<file path="src/rtl/io_ring_pwr_seq.sv">
// IO-ring power sequencer: enables supply segments one by one after per-step
// delays, waits for each power-good, shuts down in reverse order, traps faults.
module io_ring_pwr_seq #(
    parameter int N_CH  = 4,
    parameter int DLY_W = 8,
    parameter int TMO_W = 12,
    localparam int IW   = (N_CH > 1) ? $clog2(N_CH) : 1
) (
    input  logic             CLK,
    input  logic             RST,
    input  logic             req_on,
    input  logic [N_CH-1:0]  pg_i,
    input  logic [DLY_W-1:0] dly_cfg,
    input  logic [TMO_W-1:0] tmo_cfg,
    input  logic             fault_clr,
    output logic [N_CH-1:0]  en_o,
    output logic             all_on,
    output logic             busy,
    output logic             fault,
    output logic [IW-1:0]    fault_ch
);

    localparam int CW = (DLY_W > TMO_W) ? DLY_W : TMO_W;

    localparam logic [2:0] S_OFF     = 3'd0;
    localparam logic [2:0] S_UP      = 3'd1;
    localparam logic [2:0] S_WAIT_PG = 3'd2;
    localparam logic [2:0] S_ON      = 3'd3;
    localparam logic [2:0] S_DOWN    = 3'd4;
    localparam logic [2:0] S_FAULT   = 3'd5;

    localparam logic [IW-1:0]   IDX_LAST = IW'(N_CH - 1);
    localparam logic [N_CH-1:0] ALL_ONES = {N_CH{1'b1}};

    logic [N_CH-1:0] pg_s1_q, pg_s_q;
    logic [2:0]      state_q, state_d;
    logic [IW-1:0]   idx_q, idx_d;
    logic [CW-1:0]   cnt_q, cnt_d;
    logic [N_CH-1:0] en_q, en_d;
    logic [IW-1:0]   fault_ch_q, fault_ch_d;
    logic            all_on_q, busy_q, fault_q;
    logic [IW-1:0]   drop_idx;
    logic [CW-1:0]   dly_ld, tmo_ld;

    assign dly_ld = CW'(dly_cfg);
    assign tmo_ld = CW'(tmo_cfg);

    // Lowest segment whose power-good has gone away.
    always_comb begin
        drop_idx = '0;
        for (int i = N_CH - 1; i >= 0; i--) begin
            if (!pg_s_q[i]) drop_idx = IW'(i);
        end
    end

    always_comb begin
        state_d    = state_q;
        idx_d      = idx_q;
        cnt_d      = cnt_q;
        en_d       = en_q;
        fault_ch_d = fault_ch_q;
        case (state_q)
            S_OFF: begin
                en_d = '0;
                if (req_on) begin
                    state_d = S_UP;
                    idx_d   = '0;
                    cnt_d   = dly_ld;
                end
            end
            S_UP: begin
                if (!req_on) begin
                    state_d = S_DOWN;
                    cnt_d   = dly_ld;
                end else if (cnt_q != '0) begin
                    cnt_d = cnt_q - 1'b1;
                end else begin
                    en_d[idx_q] = 1'b1;
                    state_d     = S_WAIT_PG;
                    cnt_d       = tmo_ld;
                end
            end
            S_WAIT_PG: begin
                if (!req_on) begin
                    state_d = S_DOWN;
                    cnt_d   = dly_ld;
                end else if (pg_s_q[idx_q]) begin
                    if (idx_q == IDX_LAST) begin
                        state_d = S_ON;
                    end else begin
                        idx_d   = idx_q + 1'b1;
                        cnt_d   = dly_ld;
                        state_d = S_UP;
                    end
                end else if (cnt_q == '0) begin
                    state_d    = S_FAULT;
                    fault_ch_d = idx_q;
                    en_d       = '0;
                end else begin
                    cnt_d = cnt_q - 1'b1;
                end
            end
            S_ON: begin
                // A brown-out outranks a simultaneous power-down request.
                if (pg_s_q != ALL_ONES) begin
                    state_d    = S_FAULT;
                    fault_ch_d = drop_idx;
                    en_d       = '0;
                end else if (!req_on) begin
                    state_d = S_DOWN;
                    idx_d   = IDX_LAST;
                    cnt_d   = dly_ld;
                end
            end
            S_DOWN: begin
                if (cnt_q != '0) begin
                    cnt_d = cnt_q - 1'b1;
                end else begin
                    en_d[idx_q] = 1'b0;
                    if (idx_q == '0) begin
                        state_d = S_OFF;
                    end else begin
                        idx_d = idx_q - 1'b1;
                        cnt_d = dly_ld;
                    end
                end
            end
            S_FAULT: begin
                en_d = '0;
                if (fault_clr && !req_on) state_d = S_OFF;
            end
            default: begin
                state_d = S_OFF;
                en_d    = '0;
            end
        endcase
    end

    always_ff @(posedge CLK or posedge RST) begin
        if (RST) begin
            pg_s1_q    <= '0;
            pg_s_q     <= '0;
            state_q    <= S_OFF;
            idx_q      <= '0;
            cnt_q      <= '0;
            en_q       <= '0;
            fault_ch_q <= '0;
            all_on_q   <= 1'b0;
            busy_q     <= 1'b0;
            fault_q    <= 1'b0;
        end else begin
            pg_s1_q    <= pg_i;
            pg_s_q     <= pg_s1_q;
            state_q    <= state_d;
            idx_q      <= idx_d;
            cnt_q      <= cnt_d;
            en_q       <= en_d;
            fault_ch_q <= fault_ch_d;
            all_on_q   <= (state_d == S_ON);
            busy_q     <= (state_d == S_UP) || (state_d == S_WAIT_PG) || (state_d == S_DOWN);
            fault_q    <= (state_d == S_FAULT);
        end
    end

    assign en_o     = en_q;
    assign all_on   = all_on_q;
    assign busy     = busy_q;
    assign fault    = fault_q;
    assign fault_ch = fault_ch_q;

endmodule

</file>
<file path="config.mk">
export PLATFORM = ihp-sg13g2
export DESIGN_NAME = io_ring_pwr_seq
export DESIGN_NICKNAME = d
export VERILOG_FILES = /design/src/rtl/io_ring_pwr_seq.sv
export SDC_FILE = /design/constraint.sdc
export NUM_CORES = 1
export LEC_CHECK = 0
export BUFFER_PORTS_ARGS = -buffer_cell sg13g2_buf_1
export CELL_PAD_IN_SITES_DETAIL_PLACEMENT = 0
export CELL_PAD_IN_SITES_GLOBAL_PLACEMENT = 1
export CORE_ASPECT_RATIO = 0.6
export CORE_MARGIN = 20
export CORE_UTILIZATION = 45
export DETAILED_ROUTE_END_ITERATION = 12
export GPL_ROUTABILITY_DRIVEN = 0
export MAX_ROUTING_LAYER = Metal4
export PLACE_DENSITY = 0.84
export RECOVER_POWER = 25
export REMOVE_ABC_BUFFERS = 1
export SETUP_SLACK_MARGIN = 0.1
export SYNTH_ARGS = -nofsm -noshare
export SYNTH_HDL_FRONTEND = slang
export SYNTH_SLANG_ARGS = --single-unit
</file>
<file path="constraint.sdc">
create_clock -name CLK -period 1.7 [get_ports CLK]
set_input_delay 0.085 -clock CLK [delete_from_list [all_inputs] [get_ports CLK]]
set_output_delay 0.085 -clock CLK [all_outputs]
set_load 0.005 [all_outputs]
</file>
==> flow_summary.ini, run 1 <==
[route]
dr_wl_metal4_um = 91
dr.pass1.iters = 4
finalWirelength_um = 8610
metal2_length_um = 3780
dr_total_vias = 2141
remaining_drc_errors = 0
drt_iter0_drc = 107
viasPerCell = 6.39
wl_metal3_um = 4740
detail_route.wl_per_cell_um = 25.7
top_layer = Metal4
antenna_left = 0

[synth]
synth.ff_latch_count = 34
avgSynthCellArea_um2 = 14.8
synth_cell_types = 32
synth_cells = 264
yosys_warnings = 1
yosysMostFrequentCell = o21ai_1
synth_top_area_cell = dfrbpq_1
synth_top_area_frac = 0.426
yosys-top-cells-area = dfrbpq_1, o21ai_1, nand2_1
syn_area_um2 = 3910
synth_top_flop_cell = dfrbpq_1
synth_common_cells = o21ai_1, dfrbpq_1, nand2_1
ys_seq_area_frac = 0.426

[sta]
rsz0062_at_grt = no
max_freq_mhz = 657
final.setup.tns_ps = 0
drv_fanout = 0
hold_ws_ps = 34.3
relSlewSlack = 0.867
worst_pin_slew_ps = 335
period_share = 0.895
slew_violations = 0
post-route-min-period_ps = 1520
finalHoldViolations = 0
clock_skew_ps = 5.23
finalSetupViolations = 0

[critical_path]
crit_top_cell = o21ai_1
worst_setup_path_end_kind = flop
startpoint_type = flop
crit_family = simple AND/OR/NAND/NOR gates
cp.buffers_inverters = 3
critPathKind = reg2reg
worstPathArrival_ps = 1620
max_stage_delay_ps = 310
cp_cell_sequence = or4_2, nor4_2, buf_2, o21ai_1, nand3_1, buf_2, buf_1, o21ai_1, o21ai_1
cp_slowest_cell = or4_2
cp_max_fo = 8
critPathRequiredTime_ps = 1800

[global_route]
gr-total-overflow = 0
grt_max_degree = 9
grt_pass1_vias = 2283
grt_pass1_wl_um = 13600
grt.total_usage = 0.0928
antenna_found_initial = 0

[hold_path]
hp-class = in2reg

[clock_network]
clkSinkCount = 34
cts_max_path_buffers = 2
cts_root_buf = buf_4
htreeDepth = 3
cts_buffers = 9
cts_tree = done
clk_pin_slew_ps = 40
clock_latency_ps = 230

[floorplan]
std_cell_rows = 18
design.portCount = 37
die_area_um2 = 18000
start_util = 0.479
die_w_um = 160
taps = 0
die_h_um = 112
core-area_um2 = 8160

[place]
io_buffers = 36
place_area_um2 = 4190
dp_hpwl_um = 6700

[job]
drv_cap = 0

[cells_and_area]
diodes = 0
nets = 359
final_area_um2 = 4470
area_growth_pct = 14.3
drive_above_1_share = 0.0657

[power]
power.leakage_nw = 248
ir_drop_uv = 6620
p_per_area_nw_per_um2 = 704

[status]
status = finished clean
## per-layer routing
layer   vias up  track usage
Metal5        -            -
Metal3       28        0.131
Metal2      999        0.134
Metal1     1114            -
Metal4        0     0.000260
## worst paths after layout
kind	startpoint	end	slack [ps]	depth (start not counted)
min in group asynchronous	RST	cnt_q[1]	160	2
worst max-delay path	cnt_q[7]	cnt_q[8]	180	9
worst max register to register	cnt_q[7]	cnt_q[8]	180	9
worst min register to register	pg_s1_q[2]	pg_s_q[2]	200	0
max in group asynchronous	RST	pg_s1_q[3]	1000	4
worst min-delay path	tmo_cfg[11]	cnt_q[11]	30	2
## layout by cell type, fill, tap and decap left out, drive strengths merged
cell type    count
buf             76
o21ai           35
dfrbpq          34
nand2           27
nor2            21
inv             19
a21oi           19
a22oi           12
nand2b          10
nand3           10
a221oi          10
a21o             9
and2             7
nor3             7
nor2b            6
dlygate4sd3      5
nor4             5
nand4            4
or2              4
or3              4
or4              3
nand3b           2
and4             2
mux2             2
mux4             1
xnor2            1
## cells by family (layout without fill, tap and decap cells)
| group | after synthesis | count (layout) | synth area share |
|---|---|---|---|
| muxes | 3 | 3 | 0.0190 |
| DFF | 34 | 34 | 0.426 |
| AOI/OAI and AO/OA | 85 | 85 | 0.226 |
| xor gates and xnor gates | 1 | 1 | 0.00371 |
| and+or+nand+nor | 112 | 112 | 0.257 |
| buffers and inverters | 29 | 100 | 0.0682 |
## worst register-to-register path: stages (launching register included)
cell and delay, ps:
dfrbpq_1 210, or4_2 310, nor4_2 170, buf_2 170, o21ai_1 70, nand3_1 70, buf_2 130, buf_1 130
o21ai_1 90, o21ai_1 40
## timing repair
action,4_1_cts,5_1_grt
setup buffers,2,0
gates resized for setup,0,6
endpoints found under the hold margin,4,1
hold buffers,4,1
pin swaps,1,0
endpoints found under the setup margin,5,12
## state kept, by name, indices dropped and copies added (netlist names)
register	cells
cnt_q	12
en_o	4
pg_s1_q	4
pg_s_q	4
state_q	3
fault_ch	2
idx_q	2
all_on	1
busy	1
fault	1
## through the flow
| stage | worst slack (ps) | utilization | total power, mW | instances |
|---|---|---|---|---|
| finish | 178 | 0.548 | 3.15 | 335 |
| detailed placement | 56.1 | 0.514 | 2.68 | 313 |
| floorplan | -11.9 | - | 2.29 | 248 |
| global route | 89.7 | 0.548 | 3.33 | 335 |
| CTS | 110 | 0.544 | 3.11 | 334 |
| global placement | 68.3 | 0.514 | 2.67 | 313 |
## cell type report
type / instances / area (um2)
multi-input cells: 201 / 1990
repair buffers: 72 / 581
fillers: 485 / 3690
clock buffers: 9 / 131
clock inverters: 6 / 32.7
flip-flops and latches: 34 / 1670
inverters: 13 / 70.8
## power breakdown
group          internal, mW  switching, mW  total, mW
clock network         0.204          0.207      0.412
logic                 0.508          0.760       1.27
registers              1.33          0.137       1.47
total                  2.05           1.10       3.15
(Power assumes the default switching activity.)
==> inputs of run 2 (changes only) <==
CORE_UTILIZATION = 46   (was 45)
CTS_BUF_LIST = sg13g2_buf_8   (was not set)
PLACE_DENSITY = 0.85   (was 0.84)
SLEW_MARGIN = 20   (was not set)
==> run 2 against run 1 <==
Effect of this change:
- cell area increased by 3.3%
- clock skew fell by 1.8 ps
- die area fell by 1.5%
- sequential share of layout area decreased by 1.2 points
- flip-flop and latch count unchanged
- critical path depth is 3 lower
- cell count grew 3.0%
==> flow_summary.ini, run 2 (synthesized netlist as in run 1, its figures left out) <==
[route]
detail_route.wl_per_cell_um = 25.0
finalWirelength_um = 8630
remaining_drc_errors = 0
wl_metal3_um = 4760
viasPerCell = 6.17
drt_iter0_drc = 86
metal2_length_um = 3730
dr_wl_metal4_um = 136
dr_total_vias = 2128
dr.pass1.iters = 4
antenna_left = 0

[floorplan]
taps = 0
die_area_um2 = 17700
design.portCount = 37
die_w_um = 159
die_h_um = 111
std_cell_rows = 18
start_util = 0.485
core-area_um2 = 8070

[critical_path]
critPathKind = reg2reg
cp_max_fo = 5
startpoint_type = flop
worstPathArrival_ps = 1550
critPathRequiredTime_ps = 1720
worst_setup_path_end_kind = flop
r2r-start = cnt_q[5]
cp-startpoint = cnt_q[5]
r2r_cells = 6

[sta]
clock_skew_ps = 3.44
slew_violations = 0
relSlewSlack = 0.888
max_freq_mhz = 657
period_share = 0.896
post-route-min-period_ps = 1520
finalSetupViolations = 0
hold_ws_ps = 75.0
finalHoldViolations = 0
rsz0062_at_grt = no
drv_fanout = 0
worst_pin_slew_ps = 281
final.setup.tns_ps = 0

[place]
dp_hpwl_um = 6800
dp_cells = 318
io_buffers = 36

[global_route]
grt_pass1_vias = 2256
gr-total-overflow = 0
grt_max_degree = 9
antenna_found_initial = 0
grt.total_usage = 0.0949
grt_pass1_wl_um = 13600

[clock_network]
clkSinkCount = 34
cts_buffers = 9
clk_pin_slew_ps = 30
cts_root_buf = buf_8
htreeDepth = 3
clock_latency_ps = 170
cts_tree = done
cts_max_path_buffers = 2

[hold_path]
min_from = dly_cfg[1]
min_path_cells = 3
hp-class = in2reg

[cells_and_area]
final_common_cell = buf_1
nets = 369
fillerInstances = 482
regMostFlops = cnt_q
stdcell_count = 345
area_growth_pct = 18.1
diodes = 0
largest_reg_flops = 12
fin_util = 0.573
mostFrequentLayoutCells = buf_1, o21ai_1, dfrbpq_1
drive_above_1_share = 0.0667

[status]
status = finished clean

[power]
ir_drop_uv = 16900
power.leakage_nw = 231
p_per_area_nw_per_um2 = 734

[job]
drv_cap = 0
==> run 2: cell count changes in the layout (fill, tap and decap cells not counted) <==
cell	previous run	this run
dlygate4sd3_1	5	4
nor4_1	4	5
nor3_1	6	5
buf_4	9	1
buf_8	0	9
nor4_2	1	0
buf_1	60	70
nor3_2	1	2
==> run 2: power breakdown <==
| part | switching [mW] | internal, mW |
|---|---|---|
| sequential | 0.135 | 1.34 |
| clock | 0.234 | 0.398 |
| combinational | 0.753 | 0.531 |
==> run 2: repair_timing <==
item	in CTS	in global routing
hold buffers	4	0
endpoints found under the setup margin	0	15
resized for setup	0	4
setup buffers	0	8
endpoints found under the hold margin	4	0
==> run 2: final cells by class <==
| class | count | area (um2) | share of cell area |
|---|---|---|---|
| Multi-Input combinational cell | 201 | 1990 | 0.430 |
| Timing Repair Buffer | 82 | 651 | 0.141 |
| Clock buffer | 9 | 212 | 0.0459 |
| Clock inverter | 6 | 32.7 | 0.00707 |
| Sequential cell | 34 | 1670 | 0.360 |
| Inverter | 13 | 70.8 | 0.0153 |
==> run 2: metrics by stage <==
stage	area [um2]	power, mW	setup slack, ps
detailed placement	4230	2.68	171
global route	4620	3.57	96.5
floorplan	3720	2.29	-11.9
finish	4620	3.39	177
global placement	4230	2.66	208
CTS	4540	3.33	157
==> run 2: worst max-delay path, stage by stage (launching register included) <==
cell,delay [ps]
dfrbpq_1,210
or4_2,300
or4_1,210
a221oi_1,260
buf_2,150
a221oi_1,80
a221oi_1,160
==> run 2: final timing paths <==
kind	end	slack, ps
setup / recovery	cnt_q[6]	180
hold / removal	cnt_q[1]	80
setup reg to reg	cnt_q[6]	180
hold reg to reg	pg_s_q[3]	190
max in group asynchronous	pg_s1_q[3]	960
min in group asynchronous	cnt_q[0]	300
==> run 2: routing by layer <==
layer,track usage,vias to the layer above,share of wire
Metal1,-,1136,-
Metal2,0.136,960,0.43
Metal3,0.134,32,0.55
Metal4,0,0,0.016
Metal5,-,-,0
==> inputs of run 3 (changes only) <==
CAP_MARGIN = 25   (was not set)
CORE_ASPECT_RATIO = 2   (was 0.6)
==> run 3 against run 2 <==
Effect of this change:
- non-clock buffer count fell by 4
- power fell by 0.65%
- worst setup slack worse by 7.4 ps
==> flow_summary.ini, run 3 (synthesized netlist as in run 1, its figures left out) <==
[status]
status = finished clean

[floorplan]
start_util = 0.484
taps = 0
die_h_um = 170
std_cell_rows = 33
die_w_um = 105
die_area_um2 = 17900
core-area_um2 = 8080
design.portCount = 37

[job]
drv_cap = 0

[sta]
drv_fanout = 0
relSlewSlack = 0.879
post-route-min-period_ps = 1530
worst_pin_slew_ps = 303
clock_skew_ps = 3.39
setup_ws_ps = 170
period_share = 0.900
finalHoldViolations = 0
finalSetupViolations = 0
rsz0062_at_grt = yes
slew_violations = 0
max_freq_mhz = 654

[cells_and_area]
diodes = 0
stdcell_count = 341
regMostFlops = cnt_q
mostFrequentLayoutCells = buf_1, o21ai_1, dfrbpq_1
fin_util = 0.568
drive_above_1_share = 0.0528
largest_reg_flops = 12
nets = 365
final_common_cell = buf_1
area_growth_pct = 17.3

[clock_network]
clkSinkCount = 34
clock_latency_ps = 170
htreeDepth = 3
cts_buffers = 9
cts_tree = done
cts_max_path_buffers = 2
clk_pin_slew_ps = 30
cts_root_buf = buf_8

[place]
io_buffers = 36
dp_cells = 318
dp_hpwl_um = 7110
place_ws_ps = 97.4

[global_route]
grt.total_usage = 0.102
grt_max_degree = 9
antenna_found_initial = 0
gr-total-overflow = 0
grt_pass1_wl_um = 13800
grt_pass1_vias = 2070

[hold_path]
min_path_cells = 3
hold_path_end = cnt_q[1]
min_from = dly_cfg[1]
hp-class = in2reg

[critical_path]
worstPathArrival_ps = 1570
timing.rr.end = cnt_q[3]
critPathRequiredTime_ps = 1740
worst_setup_path_end_kind = flop
startpoint_type = flop
r2r_slack_ps = 170
r2r_cells = 9
cp_max_fo = 8
critPathKind = reg2reg
r2r-start = cnt_q[7]

[power]
p_per_area_nw_per_um2 = 733
p_total_mw = 3.37
ir_drop_uv = 15800
power.leakage_nw = 233

[route]
dr.pass1.iters = 4
dr_total_vias = 2225
drt_iter0_drc = 264
detail_route.wl_per_cell_um = 26.4
remaining_drc_errors = 0
antenna_left = 0
viasPerCell = 6.52
finalWirelength_um = 8990
## run 3: cell count changes in the layout (fill, tap and decap cells not counted), sizes merged
cell,previous run,this run
buf,87,83
## run 3: worst max-delay path by stage
stage               startpoint   endpoint  slack (ps)  cells after the start
floorplan             cnt_q[0]  cnt_q[11]         -10                      7
global placement      cnt_q[0]   cnt_q[6]         150                      6
detailed placement    cnt_q[0]   cnt_q[2]         100                      8
CTS                   cnt_q[0]   cnt_q[6]         120                      6
global route          cnt_q[7]   cnt_q[3]          80                      9
finish                cnt_q[7]   cnt_q[3]         170                      9
## run 3: layout make-up
| cell class | count | area [um2] |
|---|---|---|
| clock buffer | 9 | 212 |
| timing repair buffer | 78 | 619 |
| multi-input combinational | 201 | 1990 |
| fill | 489 | 3490 |
| sequential | 34 | 1670 |
| clock inverter | 6 | 32.7 |
| inverter | 13 | 70.8 |
## run 3: critical path, stage by stage (launching register included)
cell,delay (ps)
dfrbpq_1,210
or4_2,300
nor4_2,250
o21ai_1,90
nand3_1,60
buf_4,100
buf_1,80
buf_1,160
nand2_1,90
o21ai_1,50
## run 3: what timing repair did
item	in CTS	in global routing
setup buffers	0	4
hold buffers	4	0
hold endpoints to repair	4	0
pin swaps	0	1
endpoints found under the setup margin	3	12
gates resized for setup	1	3
## run 3: per-stage QoR
step	cell area [um2]	hold slack, ps	TNS, ps
finish	4590	78.5	0
global route	4590	70.1	0
CTS	4550	70.1	0
detailed placement	4230	171	0
global placement	4230	168	0
floorplan	3720	117	-11.9
## run 3: routing by layer
layer	vias up	wire [um]	track usage
Metal3	112	2960	0.0809
Metal2	982	5060	0.231
Metal1	1131	-	-
Metal4	0	973	0.00192
Metal5	-	0	-
## run 3: power breakdown
part	switching, mW	internal (mW)	total [mW]
sequential	0.129	1.34	1.47
clock	0.235	0.399	0.634
combinational	0.743	0.524	1.27
